This design was run with a modified .lib file in place of the original IHP SG13G2 PDK's. Gate delays, capacitances and power were changed (see the excerpt below), so these are not the results of the original IHP SG13G2. The PDK's .lef, .gds and wire RC files are unchanged.

===== config.mk =====
export PLATFORM = ihp-sg13g2
export DESIGN_NAME = riscv_if
export DESIGN_NICKNAME = d
export VERILOG_FILES = /design/src/rtl/riscv_if.sv
export SDC_FILE = /design/constraint.sdc
export NUM_CORES = 1
export LEC_CHECK = 0
export BUFFER_PORTS_ARGS = -buffer_cell sg13g2_buf_4
export CELL_PAD_IN_SITES_DETAIL_PLACEMENT = 0
export CELL_PAD_IN_SITES_GLOBAL_PLACEMENT = 1
export CORE_UTILIZATION = 47
export DETAILED_ROUTE_END_ITERATION = 6
export LIB_FILES = /design/modified/sg13g2_stdcell_typ_1p20V_25C.lib
export PLACE_DENSITY = 0.86
export SYNTH_ARGS = -nofsm -noshare
export SYNTH_HDL_FRONTEND = slang
export SYNTH_SLANG_ARGS = --single-unit
export TNS_END_PERCENT = 100

===== constraint.sdc =====
create_clock -name clk -period 2.3 [get_ports clk]
set_input_delay 0.115 -clock clk [delete_from_list [all_inputs] [get_ports clk]]
set_output_delay 0.115 -clock clk [all_outputs]
set_load 0.02 [all_outputs]

===== src/rtl/riscv_if.sv =====
// Instruction fetch stage: owns the fetch PC, keeps one imem request in flight and
// hands registered (pc, instruction) pairs to decode, NOP-filling every bubble.
module riscv_if #(
    parameter int unsigned     XLEN     = 32,
    parameter logic [XLEN-1:0] RESET_PC = 32'h0000_0000,
    parameter logic [XLEN-1:0] NOP      = 32'h0000_0013
) (
    input  logic            clk,
    input  logic            rst,
    input  logic            stall,
    input  logic            redirect,
    input  logic [XLEN-1:0] redirect_pc,
    output logic            imem_req,
    output logic [XLEN-1:0] imem_addr,
    input  logic            imem_ready,
    input  logic            imem_rvalid,
    input  logic [XLEN-1:0] imem_rdata,
    output logic [XLEN-1:0] instruction,
    output logic [XLEN-1:0] pc,
    output logic            valid,
    output logic            exception
);

    typedef enum logic [2:0] {
        S_REQ,
        S_WAIT,
        S_HOLD,
        S_DISCARD,
        S_HALT
    } state_t;

    localparam logic [XLEN-1:0] PC_STEP = XLEN'(4);

    state_t          state;
    logic            req_q;
    logic [XLEN-1:0] fetch_pc;
    logic [XLEN-1:0] buf_word;
    logic            handshake;
    logic            pending;
    logic            misaligned;

    assign imem_req  = req_q;
    assign imem_addr = fetch_pc;
    assign handshake = req_q & imem_ready;
    assign misaligned = |redirect_pc[1:0];

    // A response is still owed to us after this edge: either accepted now, or
    // accepted earlier and not arriving in this cycle.
    always_comb begin
        pending = 1'b0;
        if (state == S_REQ)
            pending = handshake;
        else if (state == S_WAIT || state == S_DISCARD)
            pending = ~imem_rvalid;
    end

    always_ff @(posedge clk) begin
        if (!rst) begin
            state       <= S_REQ;
            req_q       <= 1'b0;
            fetch_pc    <= RESET_PC;
            buf_word    <= NOP;
            instruction <= NOP;
            pc          <= RESET_PC;
            valid       <= 1'b0;
            exception   <= 1'b0;
        end else if (redirect) begin
            fetch_pc    <= redirect_pc;
            instruction <= NOP;
            valid       <= 1'b0;
            exception   <= misaligned;
            if (pending) begin
                state <= S_DISCARD;
                req_q <= 1'b0;
            end else if (misaligned) begin
                state <= S_HALT;
                req_q <= 1'b0;
            end else begin
                state <= S_REQ;
                req_q <= 1'b1;
            end
        end else begin
            // Bubble unless decode is stalled; the states below override with a real word.
            if (!stall) begin
                instruction <= NOP;
                valid       <= 1'b0;
            end
            case (state)
                S_REQ: begin
                    if (handshake) begin
                        state <= S_WAIT;
                        req_q <= 1'b0;
                    end else begin
                        req_q <= 1'b1;
                    end
                end
                S_WAIT: begin
                    if (imem_rvalid) begin
                        if (stall) begin
                            buf_word <= imem_rdata;
                            state    <= S_HOLD;
                        end else begin
                            instruction <= imem_rdata;
                            pc          <= fetch_pc;
                            valid       <= 1'b1;
                            fetch_pc    <= fetch_pc + PC_STEP;
                            state       <= S_REQ;
                            req_q       <= 1'b1;
                        end
                    end
                end
                S_HOLD: begin
                    if (!stall) begin
                        instruction <= buf_word;
                        pc          <= fetch_pc;
                        valid       <= 1'b1;
                        fetch_pc    <= fetch_pc + PC_STEP;
                        state       <= S_REQ;
                        req_q       <= 1'b1;
                    end
                end
                S_DISCARD: begin
                    if (imem_rvalid) begin
                        if (exception) begin
                            state <= S_HALT;
                        end else begin
                            state <= S_REQ;
                            req_q <= 1'b1;
                        end
                    end
                end
                S_HALT: begin
                    req_q <= 1'b0;
                end
                default: begin
                    state <= S_HALT;
                    req_q <= 1'b0;
                end
            endcase
        end
    end

endmodule

===== ihp-sg13g2_excerpts/config.mk =====
# Some lines of ihp-sg13g2/config.mk
# The design's config.mk overrides what is set with ?=.
export DONT_USE_CELLS += \
sg13g2_lgcp_1 \
sg13g2_sighold \
sg13g2_slgcp_1 \
sg13g2_dfrbp_2
export MIN_ROUTING_LAYER    ?= Metal2
export MAX_ROUTING_LAYER    ?= Metal5

===== ihp-sg13g2_excerpts/tech.lef =====
# Some lines of ihp-sg13g2/lef/sg13g2_tech.lef
LAYER Metal2
  TYPE ROUTING ;
  DIRECTION VERTICAL ;
  PITCH 0.48 ;
  WIDTH 0.20 ;
END Metal2
LAYER Metal3
  TYPE ROUTING ;
  DIRECTION HORIZONTAL ;
  PITCH 0.42 ;
  WIDTH 0.20 ;
END Metal3
LAYER Metal4
  TYPE ROUTING ;
  DIRECTION VERTICAL ;
  PITCH 0.48 ;
  WIDTH 0.20 ;
END Metal4
LAYER Metal5
  TYPE ROUTING ;
  DIRECTION HORIZONTAL ;
  PITCH 0.42 ;
  WIDTH 0.20 ;
END Metal5
# Some lines of ihp-sg13g2/lef/sg13g2_stdcell.lef
SITE CoreSite
  CLASS CORE ;
  SIZE 0.48 BY 3.78 ;
END CoreSite

===== ihp-sg13g2_excerpts/setRC.tcl =====
# Some lines of ihp-sg13g2/setRC.tcl
# kohm/um and pF/um, for estimates until the routed wires are extracted.
set_layer_rc -layer Metal2 -resistance 2.53519E-03 -capacitance 1.69121E-04
set_layer_rc -layer Metal3 -resistance 1.54329E-03 -capacitance 1.82832E-04
set_layer_rc -layer Metal4 -resistance 6.31424E-04 -capacitance 1.66454E-04
set_layer_rc -layer Metal5 -resistance 6.84051E-04 -capacitance 8.57431E-05
set_wire_rc -signal -resistance 2.07259E-03 -capacitance 1.73072E-04
set_wire_rc -clock -resistance 2.48603E-03 -capacitance 1.44812E-04

===== ihp-sg13g2_excerpts/modified/cells.lib =====
/* modified .lib (not the original values) */
/* An excerpt, not the whole library; the values are the modified ones that the flow read. It holds,
   for a selection of cell families, the type with the most instances after synthesis of the first
   run. Some cells of the worst setup path after layout of the first run are included. Some of that
   path's arcs have their delay table, with only the index points near the path's slews and loads.
   The other tables are samples, cut to their first index points. Other cells, attributes and tables
   are omitted. */
/* /design/modified/sg13g2_stdcell_typ_1p20V_25C.lib (modified) */
library (sg13g2_stdcell_typ_1p20V_25C) {
  delay_model : table_lookup;
  capacitive_load_unit (1,pf);
  leakage_power_unit : "1pW";
  time_unit : "1ns";
  voltage_unit : "1V";
  nom_voltage : 1.2;
  power_lut_template (POWER_7x7ds1) {
    variable_1 : input_transition_time;
    variable_2 : total_output_net_capacitance;
  }
  lu_table_template (TIMING_DELAY_7x7ds1) {
    variable_1 : input_net_transition;
    variable_2 : total_output_net_capacitance;
  }
  power_lut_template (passive_POWER_7x1ds1) {
    variable_1 : input_transition_time;
  }
  cell (sg13g2_a21oi_1) {
    area : 9.072;
    cell_leakage_power : 111.043;
    pin (Y) {
      direction : "output";
      function : "!((A1*A2)+B1)";
      timing () {
        related_pin : "A1";
        timing_sense : negative_unate;
        timing_type : combinational;
        cell_rise (TIMING_DELAY_7x7ds1) {
          index_1 ("0.0186, 0.0966, 0.174");
          index_2 ("0.001, 0.0234");
          values ( \
            "0.0558231, 0.212657", \
            "0.0864509, 0.251283", \
            "0.103217, 0.283758" \
          );
        }
      }
      internal_power () {
        related_pin : "B1";
        rise_power (POWER_7x7ds1) {
          index_1 ("0.0186, 0.0966, 0.174");
          index_2 ("0.001, 0.0234");
          values ( \
            "0.00196225, 0.00235377", \
            "0.00191024, 0.00213601", \
            "0.00204499, 0.00206903" \
          );
        }
      }
    }
    pin (A1) {
      direction : "input";
      capacitance : 0.00286322;
    }
    pin (A2) {
      direction : "input";
      capacitance : 0.00289702;
    }
    pin (B1) {
      direction : "input";
      capacitance : 0.00273438;
    }
  }
  cell (sg13g2_and2_1) {
    area : 9.072;
    cell_leakage_power : 74.3094;
    pin (X) {
      direction : "output";
      function : "(A*B)";
      timing () {
        related_pin : "A";
        timing_sense : positive_unate;
        timing_type : combinational;
        cell_rise (TIMING_DELAY_7x7ds1) {
          index_1 ("0.0186, 0.0966, 0.174");
          index_2 ("0.001, 0.0234");
          values ( \
            "0.0934795, 0.190466", \
            "0.138867, 0.237225", \
            "0.168652, 0.268175" \
          );
        }
      }
    }
    pin (A) {
      direction : "input";
      capacitance : 0.00300022;
    }
    pin (B) {
      direction : "input";
      capacitance : 0.00299262;
    }
  }
  cell (sg13g2_buf_1) {
    area : 7.2576;
    cell_leakage_power : 87.1504;
    pin (X) {
      direction : "output";
      function : "A";
      timing () {
        related_pin : "A";
        timing_sense : positive_unate;
        timing_type : combinational;
        cell_rise (TIMING_DELAY_7x7ds1) {
          index_1 ("0.0186, 0.0966, 0.174");
          index_2 ("0.0234, 0.039");
          values ( \
            "0.134919, 0.185902", \
            "0.174597, 0.225664", \
            "0.199811, 0.250781" \
          );
        }
      }
    }
    pin (A) {
      direction : "input";
      capacitance : 0.00239919;
    }
  }
  cell (sg13g2_buf_2) {
    area : 9.072;
    pin (X) {
      direction : "output";
      function : "A";
      timing () {
        related_pin : "A";
        timing_sense : positive_unate;
        timing_type : combinational;
        cell_rise (TIMING_DELAY_7x7ds1) {
          index_1 ("0.0186, 0.0966");
          index_2 ("0.001, 0.0468");
          values ( \
            "0.0655999, 0.147656", \
            "0.109405, 0.192726" \
          );
        }
      }
    }
    pin (A) {
      direction : "input";
      capacitance : 0.00277642;
    }
  }
  cell (sg13g2_dfrbpq_1) {
    area : 48.9888;
    cell_leakage_power : 444.149;
    pin (Q) {
      direction : "output";
      function : "IQ";
      timing () {
        related_pin : "CLK";
        timing_sense : non_unate;
        timing_type : rising_edge;
        cell_fall (TIMING_DELAY_7x7ds1) {
          index_1 ("0.0186, 0.0966, 0.174");
          index_2 ("0.001, 0.0234, 0.039");
          values ( \
            "0.137314, 0.186115, 0.216921", \
            "0.170786, 0.219699, 0.250627", \
            "0.193288, 0.242175, 0.273069" \
          );
        }
      }
    }
    pin (CLK) {
      direction : "input";
      capacitance : 0.00335131;
      internal_power () {
        rise_power (passive_POWER_7x1ds1) {
          index_1 ("0.0186, 0.0966, 0.174");
          values ( \
            "0.00762229, 0.00735574, 0.00737396" \
          );
        }
      }
    }
    pin (D) {
      direction : "input";
      capacitance : 0.00171774;
    }
    pin (RESET_B) {
      direction : "input";
      capacitance : 0.00615486;
    }
    ff (IQ,IQN) {
      clear : "RESET_B'";
      clocked_on : "CLK";
      next_state : "D";
    }
  }
  cell (sg13g2_inv_1) {
    area : 5.4432;
    cell_leakage_power : 58.593;
    pin (Y) {
      direction : "output";
      function : "!(A)";
      timing () {
        related_pin : "A";
        timing_sense : negative_unate;
        timing_type : combinational;
        cell_rise (TIMING_DELAY_7x7ds1) {
          index_1 ("0.0186, 0.0966");
          index_2 ("0.001, 0.0234");
          values ( \
            "0.0322866, 0.133288", \
            "0.0625384, 0.199985" \
          );
        }
      }
    }
    pin (A) {
      direction : "input";
      capacitance : 0.00369901;
    }
  }
  cell (sg13g2_mux2_1) {
    area : 18.144;
    cell_leakage_power : 172.437;
    pin (X) {
      direction : "output";
      function : "(!S*A0)+(S*A1)";
      timing () {
        related_pin : "A0";
        timing_sense : positive_unate;
        timing_type : combinational;
        cell_rise (TIMING_DELAY_7x7ds1) {
          index_1 ("0.0186, 0.0966, 0.174");
          index_2 ("0.001, 0.0234, 0.039");
          values ( \
            "0.0800954, 0.151691, 0.196694", \
            "0.1161, 0.188033, 0.233133", \
            "0.1406, 0.213439, 0.258684" \
          );
        }
      }
    }
    pin (A0) {
      direction : "input";
      capacitance : 0.00330885;
    }
    pin (A1) {
      direction : "input";
      capacitance : 0.00343269;
    }
    pin (S) {
      direction : "input";
      capacitance : 0.00600987;
    }
  }
  cell (sg13g2_nand2_1) {
    area : 7.2576;
    cell_leakage_power : 43.8726;
    pin (Y) {
      direction : "output";
      function : "!(A*B)";
      timing () {
        related_pin : "B";
        timing_sense : negative_unate;
        timing_type : combinational;
        cell_fall (TIMING_DELAY_7x7ds1) {
          index_1 ("0.0966, 0.174");
          index_2 ("0.001, 0.0234");
          values ( \
            "0.0513372, 0.141952", \
            "0.0636152, 0.168869" \
          );
        }
      }
      internal_power () {
        related_pin : "B";
        rise_power (POWER_7x7ds1) {
          index_1 ("0.0186, 0.0966, 0.174");
          index_2 ("0.001, 0.0234, 0.039");
          values ( \
            "0.00249359, 0.0026822, 0.00265065", \
            "0.00229858, 0.00250818, 0.00251482", \
            "0.0024473, 0.00242935, 0.00247679" \
          );
        }
      }
    }
    pin (A) {
      direction : "input";
      capacitance : 0.00291479;
    }
    pin (B) {
      direction : "input";
      capacitance : 0.0030079;
    }
  }
  cell (sg13g2_nand3b_1) {
    area : 12.7008;
    pin (Y) {
      direction : "output";
      function : "!(!A_N*B*C)";
      timing () {
        related_pin : "A_N";
        timing_sense : positive_unate;
        timing_type : combinational;
        cell_fall (TIMING_DELAY_7x7ds1) {
          index_1 ("0.0186, 0.0966");
          index_2 ("0.001, 0.0234");
          values ( \
            "0.0654874, 0.184089", \
            "0.0926297, 0.211248" \
          );
        }
      }
    }
    pin (A_N) {
      direction : "input";
      capacitance : 0.00224479;
    }
    pin (B) {
      direction : "input";
      capacitance : 0.00300282;
    }
    pin (C) {
      direction : "input";
      capacitance : 0.00301974;
    }
  }
  cell (sg13g2_nor2_1) {
    area : 7.2576;
    cell_leakage_power : 47.2664;
    pin (Y) {
      direction : "output";
      function : "!(A+B)";
    }
    pin (A) {
      direction : "input";
      capacitance : 0.00383126;
    }
    pin (B) {
      direction : "input";
      capacitance : 0.00367802;
    }
  }
  cell (sg13g2_nor4_1) {
    area : 10.8864;
    pin (Y) {
      direction : "output";
      function : "!(A+B+C+D)";
      timing () {
        related_pin : "D";
        timing_sense : negative_unate;
        timing_type : combinational;
        cell_rise (TIMING_DELAY_7x7ds1) {
          index_1 ("0.0966, 0.174, 0.3294");
          index_2 ("0.039, 0.0648");
          values ( \
            "0.544921, 0.84586", \
            "0.571597, 0.872559", \
            "0.629847, 0.930087" \
          );
        }
      }
    }
    pin (A) {
      direction : "input";
      capacitance : 0.0037633;
    }
    pin (B) {
      direction : "input";
      capacitance : 0.00378378;
    }
    pin (C) {
      direction : "input";
      capacitance : 0.00374514;
    }
    pin (D) {
      direction : "input";
      capacitance : 0.00356906;
    }
  }
  cell (sg13g2_o21ai_1) {
    area : 9.072;
    cell_leakage_power : 93.7136;
    pin (Y) {
      direction : "output";
      function : "!((A1+A2)*B1)";
      timing () {
        related_pin : "A1";
        timing_sense : negative_unate;
        timing_type : combinational;
        cell_rise (TIMING_DELAY_7x7ds1) {
          index_1 ("0.0186, 0.0966");
          index_2 ("0.001, 0.0234");
          values ( \
            "0.082215, 0.275061", \
            "0.117278, 0.314919" \
          );
        }
      }
    }
    pin (A1) {
      direction : "input";
      capacitance : 0.00360756;
    }
    pin (A2) {
      direction : "input";
      capacitance : 0.00357444;
    }
    pin (B1) {
      direction : "input";
      capacitance : 0.0034343;
    }
  }
  cell (sg13g2_or2_1) {
    area : 9.072;
    cell_leakage_power : 91.916;
    pin (X) {
      direction : "output";
      function : "(A+B)";
      timing () {
        related_pin : "A";
        timing_sense : positive_unate;
        timing_type : combinational;
        cell_rise (TIMING_DELAY_7x7ds1) {
          index_1 ("0.0186, 0.0966, 0.174");
          index_2 ("0.001, 0.0234, 0.039");
          values ( \
            "0.065949, 0.143139, 0.193956", \
            "0.109431, 0.187233, 0.238111", \
            "0.137471, 0.216291, 0.267122" \
          );
        }
      }
    }
    pin (A) {
      direction : "input";
      capacitance : 0.003555;
    }
    pin (B) {
      direction : "input";
      capacitance : 0.00330785;
    }
  }
  cell (sg13g2_tiehi) {
    area : 7.2576;
    cell_leakage_power : 44.1302;
    pin (L_HI) {
      direction : "output";
      function : "1";
    }
  }
  cell (sg13g2_xor2_1) {
    area : 14.5152;
    cell_leakage_power : 109.042;
    pin (X) {
      direction : "output";
      function : "(A^B)";
      timing () {
        related_pin : "A";
        timing_sense : non_unate;
        timing_type : combinational;
        cell_rise (TIMING_DELAY_7x7ds1) {
          index_1 ("0.0186, 0.0966");
          index_2 ("0.001, 0.0234");
          values ( \
            "0.0845657, 0.27456", \
            "0.125769, 0.322224" \
          );
        }
      }
    }
    pin (A) {
      direction : "input";
      capacitance : 0.00827319;
    }
    pin (B) {
      direction : "input";
      capacitance : 0.00739528;
    }
  }
}

# results with the modified .lib
-- After elaboration in Yosys (flattened, before gate mapping)
Cells that the tools add are included.
- register bits: 134
- input port bits: 70
- output and inout bits: 99
- add/subtract/negate cells: 1
- eq/ne operators: 11
- muxes and demuxes: 37
- bitwise operators: 4
- reductions and logical operators: 11
- operators with widths (cell ; number):
    $mux W32 ; 9
    $pmux W32 S2 ; 3
    $add A32 B3 Y32 const B ; 1
    $mux W3 ; 8
    $ne A3 B3 Y1 const B ; 5
    $pmux W3 S5 ; 1
    $mux W1 ; 13
    $eq A3 B2 Y1 const B ; 2
    $reduce_and A3 Y1 ; 2
    $reduce_and A5 Y1 ; 1
    $ne A2 B2 Y1 const B ; 2
    $pmux W1 S4 ; 1
    $reduce_and A4 Y1 ; 1
    $reduce_or A2 Y1 ; 2
    $eq A3 B1 Y1 const B ; 1
    $eq A3 B3 Y1 const B ; 1
    $logic_not A3 Y1 ; 1
    $not A1 Y1 ; 3
    $reduce_bool A3 Y1 ; 1
    $mux W2 ; 1
    $pmux W1 S2 ; 1
    $reduce_and A2 Y1 ; 1
    $reduce_bool A2 Y1 ; 1
    $and A1 B1 Y1 ; 1
    $logic_or A1 B1 Y1 ; 1

-- Depth between registers and ports, before layout
Gate-level depths: netlist of the first run.
- word-level depth: 6
- mapped depth: 8

-- Worst setup path after synthesis of the first run
No wires, ideal clock.
- path kind: register to register
- start: register fetch_pc[2], in the netlist imem_addr[2]
- end: register fetch_pc[13], in the netlist imem_addr[13]
- arrival: 1291 ps
- required time: 2183 ps
- setup slack: 892 ps
- stages on the path, launching flop included: 8
- path buffers: 2
- period minus slack after synthesis: 1408 ps
- cells stage by stage: dfrbpq_1 > nand2_1 > or4_1 > buf_4 > buf_8 > nor3_1 > mux2_1 > a21oi_1
- cells in the longest elaborated chain, start to end: 5
- ends and longest elaborated chain (what ; RTL line ; text):
    start, declared ; 36 ; logic [XLEN-1:0] fetch_pc;
    start signal, assigned ; 68 ; fetch_pc <= redirect_pc;
    start signal, assigned ; 106 ; fetch_pc <= fetch_pc + PC_STEP;
    start signal, assigned ; 117 ; fetch_pc <= fetch_pc + PC_STEP;
    $add A32 B3 Y32 * ; 106, 117 ;
    $mux W32 * ; 99, 113 ;
    $mux W32 ; 98 ; if (imem_rvalid) begin
    $pmux W32 S2 * ; 88 ; case (state)
    $mux W32 * ; 67 ; end else if (redirect) begin
Mark *: on every way between the ends. The rest lies on a longest branch, timed or not. The select of a mux whose other input is x is not followed.
A chain may end at the register's enable or synchronous reset.

-- Worst setup path after layout of the first run
- start: register state[1]
- end: register buf_word[8]
- cells in the longest elaborated chain, start to end: 2
- ends and longest elaborated chain (what ; RTL line ; text):
    start, declared ; 34 ; state_t state;
    start signal, assigned ; 59 ; state <= S_REQ;
    start signal, assigned ; 73 ; state <= S_DISCARD;
    start signal, assigned ; 76 ; state <= S_HALT;
    $eq A3 B1 Y1 ; 88 ;
    $reduce_and A4 Y1 (no source line) ; -- ;
    end signal, assigned ; 100 ; buf_word <= imem_rdata;
    end, declared ; 37 ; logic [XLEN-1:0] buf_word;
No other way between the ends.

-- The excerpt's cells in the synthesized netlist of the first run
- instances and area (library cell ; number ; area (um^2)):
    dfrbpq_1 ; 134 ; 6564.5
    a21oi_1 ; 123 ; 1115.9
    nand2_1 ; 116 ; 841.9
    buf_1 ; 35 ; 254.0
    o21ai_1 ; 34 ; 308.4
    nor2_1 ; 18 ; 130.6
    and2_1 ; 13 ; 117.9
    or2_1 ; 12 ; 108.9
    xor2_1 ; 11 ; 159.7
    buf_2 ; 11 ; 99.8
    inv_1 ; 9 ; 49.0
    mux2_1 ; 4 ; 72.6
    nand3b_1 ; 4 ; 50.8
    nor4_1 ; 3 ; 32.7
    tiehi ; 1 ; 7.3
    other types (20) ; 201 ; 2350.1
    all cells ; 729 ; 12264.0

-- Worst setup path after layout of the first run, arc by arc
With extracted wires. A load is pins plus wire; the timer also models wire resistance, so a delay can differ from the table's value at that load.
- path kind: register to register
- launch clock arrival: 0.4488 ns
- arc by arc (library cell ; timing arc ; edge in and out ; wire delay to the input (ns) ; slew at the input (ns) ; fanout ; load (pF) ; cell delay (ns)):
    dfrbpq_1 ; CLK -> Q ; rise -> fall ; 0.0000 ; 0.0315 ; 6 ; 0.0267 ; 0.1980
    nand3b_1 ; A_N -> Y ; fall -> fall ; 0.0001 ; 0.0780 ; 4 ; 0.0225 ; 0.1996
    nor4_1 ; D -> Y ; fall -> rise ; 0.0003 ; 0.1770 ; 7 ; 0.0421 ; 0.6083
    buf_8 ; A -> X ; rise -> rise ; 0.0014 ; 0.7267 ; 7 ; 0.0318 ; 0.2659
    buf_2 ; A -> X ; rise -> rise ; 0.0006 ; 0.0660 ; 2 ; 0.0066 ; 0.1024
    buf_1 ; A -> X ; rise -> rise ; 0.0000 ; 0.0318 ; 8 ; 0.0329 ; 0.1726
    nand2_1 ; B -> Y ; rise -> fall ; 0.0002 ; 0.1635 ; 1 ; 0.0048 ; 0.0793
    a21oi_1 ; A1 -> Y ; fall -> rise ; 0.0000 ; 0.0468 ; 1 ; 0.0052 ; 0.0970
- arrival: 2.1747 ns
- required time: 2.6313 ns
- setup slack: 0.4566 ns

# results with the modified .lib
==> impl_metrics.csv, run 1 <==
group,metric,value,unit
cells_and_area,fin_nets,1236,
cells_and_area,layout-drive-gt1-share,20.60,%
drt,wl_metal4,838,um
clock_network,cts.clk_slew.worst_paths,30,ps
drt,num_vias,6283,
floorplan,start_util,47.90,%
synth,ys_ff_latch,134,
run_status,violations,"fanout limit",
synth,synth_cells,729,
synth,seq_area_frac_synth,53.53,%
power,powerDensity,298.5,nW/um^2
run_status,status,"finished, violations left",
drt,wirelength,28.19,mm
critical_path,path_cells,"nand3b_1, nor4_1, buf_8, buf_2, buf_1, nand2_1, a21oi_1",
drt,wire_per_inst,24.09,um
timing,finalCritPeriodShare,80.15,%
global_routing,grtUsageTotal,9.882,%
clock_network,cts_setup_buffers,0,
timing,tightest_slew,726.7,ps
cells_and_area,ff_latch_area,6565,um^2
min_path,min_path_type,"input pin to flip-flop",
timing,slew_violations,0,
timing,rsz0062_at_grt,"no",
placed_design,portBuffers,168,
critical_path,required,2630,ps
drt,final_antenna_net_count,0,
clock_network,cts_buffer_depth,3,
floorplan,rows,42,
timing,max_freq,542.5,MHz
critical_path,critPathSlowestCell,"nor4_1",
placed_design,dpl.cell_count,1048,
synth,synth.area.top_cells,"dfrbpq_1 (54%), a21oi_1 (9.1%), nand2_1 (6.9%)",
timing,drv_fanout,1,
synth,synth_top_area_cell,"dfrbpq_1",
critical_path,critPathKind,"flip-flop to flip-flop",
global_routing,grt_start_max_net_pins,17,
timing,setup-violations-final,0,
critical_path,crit_arrival,2170,ps
global_routing,antenna_found_initial,0,
cells_and_area,syn2layout_area_growth,48.62,%
power,p_leak,465.8,nW
global_routing,grt_pass1_wl,44.27,mm
floorplan,dieArea,38630,um^2
floorplan,tapCellCount,0,
clock_network,htreeDepth,5,
critical_path,crit_path_start_kind,"flip-flop",
critical_path,crit_fanout,8,
drt,drc,0,
clock_network,tritoncts,"done",
drt,highest_layer,"Metal5",
power,ir_drop,4401,uV
timing,final.setup_skew,9.778,ps
drt,drt_pass1_iterations,4,
clock_network,cts-root-buf,"buf_8",
cells_and_area,n_antenna_cell,0,
floorplan,io_pins,169,
job,drv_cap,0,
floorplan,core,25600,um^2
synth,yosys_warnings,1,
synth,synthesis.area,12270,um^2
clock_network,numCtsBuffers,49,
timing,max_slew_margin,71.02,%
synth,synth_cell_type_count,35,
placed_design,place_congestion,0.5253,
synth,syn_area_per_cell,16.82,um^2
placed_design,dpl.hpwl,21.46,mm
drt,wl_metal3,11.88,mm
global_routing,grt-ovfl-total,0,
floorplan,die_y,196.5,um
timing,hold_viol_final,0,
cells_and_area,fill_cells,1201,
floorplan,dieWidth,196.5,um
timing,final.setup.tns,0,ps
drt,drtIter0Drc,334,
critical_path,endpoint_kind,"flip-flop",
synth,synth_top_area_share,53.53,%
critical_path,cp_slowest_stage_delay,610,ps
clock_network,clock-sinks,134,
drt,wl_metal2,15.45,mm
drt,avgViaCountPerCell,5.370,
clock_network,clkLatencyLatePin,460,ps
global_routing,grt_pass1_vias,6524,
cells_and_area,fin_cells,1170,
timing,min_period,1843,ps
cells_and_area,multi_input_area,4952,um^2
-- layout by cell type (no fill, tap or decap), types with 12 or more instances in the layout --
| master | netlist | layout |
|---|---|---|
| nand2_1 | 116 | 116 |
| a21oi_1 | 123 | 123 |
| or2_1 | 12 | 12 |
| inv_1 | 9 | 15 |
| tiehi | 1 | 134 |
| dlygate4sd3_1 | 0 | 67 |
| dfrbpq_1 | 134 | 134 |
| buf_8 | 11 | 34 |
| buf_4 | 5 | 169 |
| and4_1 | 12 | 12 |
| nor3_1 | 13 | 13 |
| buf_16 | 0 | 16 |
| buf_1 | 35 | 72 |
| o21ai_1 | 34 | 34 |
| nor2_1 | 18 | 18 |
| a22oi_1 | 35 | 35 |
| nand2b_1 | 68 | 68 |
| and2_1 | 13 | 13 |
-- per-stage QoR --
stage          hold WS (ps)  total power [mW]  worst slack [ps]  utilization, %  instance area, um^2
3_5_place_dp          277.1             2.611             409.8           60.92                15600
6_report              76.84             5.441             456.6           71.19                18230
5_1_grt               54.51             5.642             305.3           71.19                18230
4_1_cts               53.57             5.467             451.1           71.19                18230
2_1_floorplan         222.5             2.448             891.8               -                13230
3_3_place_gp          274.6             2.610             617.3           60.89                15590
-- report_power, final --
group	total, mW	switching (mW)	internal, mW
clock	2.78	0.931	1.85
sequential	2.25	0.0464	2.20
combinational	0.413	0.210	0.202
-- flip-flops by register name, indices dropped and copies added (netlist names) --
| signal | cells |
|---|---|
| valid | 1 |
| imem_addr | 32 |
| state | 3 |
| exception | 1 |
| instruction | 32 |
| imem_req | 1 |
| pc | 32 |
| buf_word | 32 |
-- critical path: cells and delay by family, from the launching register on --
kind            cells  cell delay (ps)
compound gates      1              100
simple gates        3              890
flops               1              200
buf+inv             3              540
-- logic make-up (layout without fill, tap and decap cells) --
logic type	count (synthesis)	count (layout)	synth area share, %
compound gates	197	197	15.26
xor+xnor	17	17	2.012
buf+inv	72	380	6.051
flops	134	134	53.53
mux	4	4	0.5918
other cells	1	134	0.05918
simple gates	304	304	22.50
-- synth_stat cells, drive strengths merged --
library cell / number
dfrbpq: 134
a21oi: 124
nand2: 116
nand2b: 69
buf: 62
a22oi: 35
o21ai: 34
nor3: 21
nor2: 18
and2: 13
and4: 12
or2: 12
nand4: 11
xor2: 11
inv: 10
nand3: 10
nor4: 8
nor2b: 7
xnor2: 6
mux2: 4
nand3b: 4
a21o: 3
a221oi: 1
and3: 1
or3: 1
or4: 1
tiehi: 1
-- routing by layer --
layer	track usage (%)	up-vias
Metal3	14.64	95
Metal4	0.1833	2
Metal2	25.98	2818
Metal5	0	-
Metal1	-	3368
-- final cells by class --
class                   instances  share of cell area (%)
tie cells                     134                   5.335
clock buffers                  49                   8.251
inverters                      10                  0.3085
multi-input cells             522                   27.16
repair buffers                315                   22.75
flip-flops and latches        134                   36.01
clock inverters                 6                  0.1792
-- worst paths after layout --
| check | slack (ps) | endpoint | cells after the start | start |
|---|---|---|---|---|
| worst max register to register | 460 | buf_word[8]$_SDFFE_PN0P_ | 7 | state[1]$_SDFFE_PN0P_ |
| worst max-delay path | 460 | buf_word[8]$_SDFFE_PN0P_ | 7 | state[1]$_SDFFE_PN0P_ |
| worst min register to register | 280 | buf_word[0]$_SDFFE_PN1P_ | 2 | buf_word[0]$_SDFFE_PN1P_ |
| worst min-delay path | 80 | instruction[31]$_SDFF_PP0_ | 5 | imem_rvalid |
-- repair_timing --
item	4_1_cts	5_1_grt
gates resized for setup	0	0
hold buffers	67	0
endpoints found under the hold margin	95	0
Power figures use the tool's default switching activity.
==> inputs of run 2 (changes only) <==
--- a/config.mk
+++ b/config.mk
@@ -8,10 +8,10 @@
 export BUFFER_PORTS_ARGS = -buffer_cell sg13g2_buf_4
 export CELL_PAD_IN_SITES_DETAIL_PLACEMENT = 0
 export CELL_PAD_IN_SITES_GLOBAL_PLACEMENT = 1
-export CORE_UTILIZATION = 47
+export CORE_UTILIZATION = 39
 export DETAILED_ROUTE_END_ITERATION = 6
 export LIB_FILES = /design/modified/sg13g2_stdcell_typ_1p20V_25C.lib
-export PLACE_DENSITY = 0.86
+export PLACE_DENSITY = 0.76
 export SYNTH_ARGS = -nofsm -noshare
 export SYNTH_HDL_FRONTEND = slang
 export SYNTH_SLANG_ARGS = --single-unit
==> constraint.sdc (replaced) <==
create_clock -name clk -period 1.56 [get_ports clk]
set_input_delay 0.078 -clock clk [delete_from_list [all_inputs] [get_ports clk]]
set_output_delay 0.078 -clock clk [all_outputs]
set_load 0.02 [all_outputs]
# results with the modified .lib
==> run 2 against run 1 <==
Against the previous run: the flow still finishes with violations (fanout limit); global-route usage decreased by 1.4 points; sequential power increased by 47%; register-to-register slack got worse by 350 ps; sequential share of layout area decreased by 0.59 points; wire length increased by 1.2%; critical path depth decreased by 2; via count increased by 0.27%; worst setup slack got worse by 350 ps; clock power increased by 48%.
==> impl_metrics.csv, run 2 (synthesis gave the netlist of run 1 again) <==
group,metric,value,unit
floorplan,tapCellCount,0,
power,powerDensity,434.8,nW/um^2
global_routing,grt_start_max_net_pins,17,
global_routing,grt-ovfl-total,0,
cells_and_area,final_core_util,60.33,%
clock_network,cts.clk_slew.worst_paths,30,ps
critical_path,crit_fanout,6,
critical_path,critPathKind,"flip-flop to flip-flop",
placed_design,portBuffers,168,
min_path,min_path_type,"input pin to flip-flop",
timing,max_freq,687.7,MHz
floorplan,io_pins,169,
global_routing,antenna_found_initial,0,
drt,final_antenna_net_count,0,
floorplan,die_y,212.3,um
cells_and_area,final_cell_mix,"buf_4 (172), dfrbpq_1 (134), tiehi (134)",
floorplan,dieWidth,212.3,um
drt,avgViaCountPerCell,5.263,
job,drv_cap,0,
floorplan,start_util,39.93,%
drt,num_vias,6300,
floorplan,dieArea,45090,um^2
timing,finalCritPeriodShare,93.22,%
power,pwr-share-clk,51.1,%
critical_path,crit_arrival,1790,ps
cells_and_area,syn2layout_area_growth,51.08,%
timing,drv_fanout,1,
clock_network,numCtsBuffers,49,
drt,drtIter0Drc,312,
run_status,status,"finished, violations left",
drt,wl_metal3,12.43,mm
critical_path,crit_path_start_kind,"flip-flop",
timing,tightest_slew,387.6,ps
cells_and_area,fin_nets,1263,
cells_and_area,n_antenna_cell,0,
timing,max_slew_margin,84.54,%
cells_and_area,final_common_cell,"buf_4",
power,ir_drop,12220,uV
global_routing,grtUsageTotal,8.528,%
timing,rsz0062_at_grt,"no",
power,p_comb_share,8.0,%
power,seqPwrFrac,41.0,%
power,swShare,22.01,%
drt,wl_metal2,15.68,mm
drt,wirelength,28.53,mm
floorplan,rows,46,
cells_and_area,fill_cells,1596,
critical_path,endpoint_kind,"flip-flop",
timing,min_period,1454,ps
clock_network,cts_buffer_depth,3,
timing,hold_viol_final,0,
timing,slew_violations,0,
clock_network,cts-root-buf,"buf_8",
placed_design,dpl.hpwl,22.11,mm
clock_network,tritoncts,"done",
drt,drc,0,
run_status,violations,"fanout limit",
power,switchingPower,1.773,mW
timing,final.setup_skew,8.325,ps
drt,drt_pass1_iterations,4,
timing,final.setup.tns,0,ps
global_routing,grt_pass1_vias,6762,
global_routing,grt_pass1_wl,44.63,mm
cells_and_area,multi_input_area,4961,um^2
power,p_int,6.284,mW
clock_network,clkLatencyLatePin,450,ps
power,p_leak,699.6,nW
timing,setup-violations-final,0,
drt,wire_per_inst,23.84,um
cells_and_area,ff_latch_area,6565,um^2
drt,wl_metal4,418,um
clock_network,htreeDepth,5,
clock_network,clock-sinks,134,
cells_and_area,layout-drive-gt1-share,21.89,%
floorplan,core,30710,um^2
critical_path,required,1900,ps
placed_design,place_congestion,0.5217,
==> run 2: cell types whose count changed in the layout (fill, tap and decap cells not counted), moves of 2 or more <==
cell,change
and4_1,-2
buf_4,+3
buf_1,+11
buf_2,+10
buf_8,+4
and4_2,+2
==> run 2: final timing paths <==
path	start	endpoint	slack, ps	depth (start not counted)
min reg2reg	buf_word[6]$_SDFFE_PN0P_	buf_word[6]$_SDFFE_PN0P_	280	2
max reg2reg	imem_addr[17]$_SDFFE_PN0P_	imem_addr[21]$_SDFFE_PN0P_	110	5
max	imem_addr[17]$_SDFFE_PN0P_	imem_addr[21]$_SDFFE_PN0P_	110	5
min	redirect	imem_addr[8]$_SDFFE_PN0P_	40	4
==> run 2: stage by stage <==
step | cells | total power [mW] | setup slack [ps] | hold WS, ps | area, um^2
CTS | 1195 | 8.114 | 41.00 | 22.95 | 18490
floorplan | 862 | 3.609 | 151.8 | 185.5 | 13230
finish | 1197 | 8.058 | 105.8 | 43.82 | 18530
global placement | 1074 | 3.871 | 86.50 | 266.9 | 15880
detailed placement | 1074 | 3.873 | 44.98 | 268.1 | 15880
global route | 1197 | 8.351 | 2.722 | 42.83 | 18530
==> run 2: layout make-up <==
cell class / instances / area share, %
Sequential cell: 134 / 35.43
Multi-Input combinational cell: 522 / 26.77
Timing Repair Buffer: 342 / 23.96
Clock buffer: 49 / 8.117
Tie cell: 134 / 5.248
Inverter: 10 / 0.3035
Clock inverter: 6 / 0.1762
==> run 2: per-layer routing <==
layer   global-route usage (%)  vias to the layer above  share of wire, %
Metal5                       0                        -                 0
Metal4                 0.05886                        0               1.5
Metal3                   13.27                       65                44
Metal2                   21.67                     2821                55
Metal1                       -                     3414                 -
==> run 2: worst max-delay path, cell delays in order, from the launching register on <==
cell and delay [ps]:
dfrbpq_1 210, and4_2 360, nand4_1 220, nor3_2 180
a21o_1 180, and4_1 200
==> run 2: power groups by stage <==
stage          logic [mW]  clock network, mW  registers, mW
6_report            0.641               4.11           3.30
5_1_grt             0.704               4.34           3.31
4_1_cts             0.641               4.17           3.30
3_5_place_dp        0.541                  0           3.33
3_3_place_gp        0.540                  0           3.33
2_1_floorplan       0.252                  0           3.36
==> run 2: repair_timing <==
action / in CTS / in global routing
endpoints found under the hold margin: 95 / 0
resized for setup: 0 / 9
setup buffers: 0 / 2
setup endpoints to repair: 0 / 26
hold buffers: 66 / 0
==> inputs of run 3 (changes only) <==
==> config.mk (replaced) <==
export PLATFORM = ihp-sg13g2
export DESIGN_NAME = riscv_if
export DESIGN_NICKNAME = d
export VERILOG_FILES = /design/src/rtl/riscv_if.sv
export SDC_FILE = /design/constraint.sdc
export NUM_CORES = 1
export LEC_CHECK = 0
export CELL_PAD_IN_SITES_DETAIL_PLACEMENT = 0
export CELL_PAD_IN_SITES_GLOBAL_PLACEMENT = 1
export CORE_UTILIZATION = 44
export DETAILED_ROUTE_END_ITERATION = 6
export DONT_BUFFER_PORTS = 1
export LIB_FILES = /design/modified/sg13g2_stdcell_typ_1p20V_25C.lib
export PLACE_DENSITY = 0.75
export SYNTH_ARGS = -nofsm -noshare
export SYNTH_HDL_FRONTEND = slang
export SYNTH_SLANG_ARGS = --single-unit
export TNS_END_PERCENT = 100
# results with the modified .lib
==> run 3 against run 2 <==
Against the previous run: the run still ends with fanout limit unresolved; core utilization grew 0.41 points; maximum frequency is essentially flat; largest cell class unchanged; highest routed layer unchanged; global-route usage grew 0.67 points; sequential power about the same; non-clock buffer count shrank 134.
==> impl_metrics.csv, run 3 (synthesis gave the netlist of run 1 again) <==
group,metric,value,unit
run_status,status,"finished, violations left",
run_status,violations,"fanout limit",
cells_and_area,fin_nets,1129,
placed_design,place_congestion,0.5275,
global_routing,grt_pass1_wl,43.31,mm
floorplan,start_util,45.31,%
floorplan,dieArea,40790,um^2
job,drv_cap,0,
timing,finalCritPeriodShare,93.29,%
floorplan,tapCellCount,0,
drt,num_vias,6123,
timing,min_period,1455,ps
timing,hold_viol_final,0,
timing,final.setup_skew,7.014,ps
drt,wl_metal4,927,um
drt,drc,0,
clock_network,clkLatencyLatePin,450,ps
drt,wl_metal2,15.81,mm
drt,final_antenna_net_count,0,
min_path,min_path_type,"input pin to flip-flop",
critical_path,critPathKind,"flip-flop to flip-flop",
critical_path,crit_arrival,1780,ps
timing,tightest_slew,393.2,ps
timing,setup-violations-final,0,
timing,rsz0062_at_grt,"no",
global_routing,grt-ovfl-total,0,
clock_network,tritoncts,"done",
power,powerDensity,480.7,nW/um^2
critical_path,endpoint_kind,"flip-flop",
clock_network,cts.clk_slew.worst_paths,30,ps
timing,drv_fanout,1,
floorplan,dieWidth,202.0,um
cells_and_area,final_cell_mix,"dfrbpq_1 (134), tiehi (134), a21oi_1 (123)",
clock_network,cts-root-buf,"buf_8",
cells_and_area,fill_cells,1369,
critical_path,crit_path_start_kind,"flip-flop",
timing,max_freq,687.2,MHz
timing,finalWorstSetupSlack,104.7,ps
timing,hold_ws,21.86,ps
drt,avgViaCountPerCell,5.760,
floorplan,core,27070,um^2
floorplan,rows,43,
clock_network,htreeDepth,5,
drt,wl_metal3,12.22,mm
floorplan,die_y,202.0,um
drt,wirelength,28.96,mm
cells_and_area,syn2layout_area_growth,34.07,%
power,ir_drop,11160,uV
floorplan,io_pins,169,
global_routing,antenna_found_initial,0,
placed_design,place_ws,87.37,ps
global_routing,grt_pass1_vias,6053,
drt,drtIter0Drc,367,
cells_and_area,n_antenna_cell,0,
timing,max_slew_margin,84.32,%
drt,wire_per_inst,27.24,um
global_routing,grtUsageTotal,9.198,%
timing,slew_violations,0,
clock_network,cts_buffer_depth,3,
placed_design,portBuffers,0,
critical_path,crit_fanout,7,
power,p_leak,597.7,nW
critical_path,required,1890,ps
placed_design,dpl.hpwl,20.98,mm
clock_network,clock-sinks,134,
timing,final.setup.tns,0,ps
drt,drt_pass1_iterations,4,
cells_and_area,layout-drive-gt1-share,8.749,%
clock_network,numCtsBuffers,49,
global_routing,grt_start_max_net_pins,35,
==> run 3: power by group <==
part	switching, mW	internal [mW]
registers	0.0573	3.25
logic	0.308	0.211
clock network	1.36	2.72
total	1.72	6.18
==> run 3: layout make-up <==
cell class / count / area, um^2 / area share, %
Clock inverter: 6 / 32.66 / 0.1986
Multi-Input combinational cell: 522 / 4968 / 30.21
Tie cell: 134 / 972.5 / 5.914
Sequential cell: 134 / 6565 / 39.92
Inverter: 10 / 56.25 / 0.3421
Timing Repair Buffer: 208 / 2346 / 14.27
Clock buffer: 49 / 1504 / 9.147
==> run 3: metrics by stage <==
step	utilization [%]	cells	total power, mW	cell area (um^2)
6_report	60.74	1063	7.905	16440
3_3_place_gp	49.84	912	3.682	13490
4_1_cts	60.22	1046	7.944	16300
3_5_place_dp	49.90	914	3.691	13510
5_1_grt	60.74	1063	8.171	16440
2_1_floorplan	-	862	3.609	13230
==> run 3: worst max-delay path, stage by stage, from the launching register on <==
cell      delay [ps]
dfrbpq_1         160
or2_2            200
or4_2            400
buf_4            160
nor3_1           130
mux2_1           200
a21oi_1           90
==> run 3: worst paths after layout <==
| kind | startpoint | end | slack, ps | cells past startpoint |
|---|---|---|---|---|
| hold / removal | rst | state[1]$_SDFFE_PN0P_ | 20 | 4 |
| hold reg to reg | buf_word[4]$_SDFFE_PN1P_ | buf_word[4]$_SDFFE_PN1P_ | 290 | 2 |
| setup / recovery | state[2]$_SDFFE_PN0P_ | imem_addr[13]$_SDFFE_PN0P_ | 100 | 6 |
| setup reg to reg | state[2]$_SDFFE_PN0P_ | imem_addr[13]$_SDFFE_PN0P_ | 100 | 6 |
==> run 3: repair_timing <==
item,in CTS,in global routing
resized for setup,0,7
hold buffers,77,0
setup buffers,0,2
hold endpoints to repair,104,0
endpoints found under the setup margin,0,8
==> run 3: per-layer routing <==
metal | up-vias | global-route usage, % | part of all wire [%]
Metal1 | 3152 | - | -
Metal2 | 2827 | 23.86 | 55
Metal3 | 144 | 13.90 | 42
Metal4 | 0 | 0.1623 | 3.2
Metal5 | - | 0 | 0
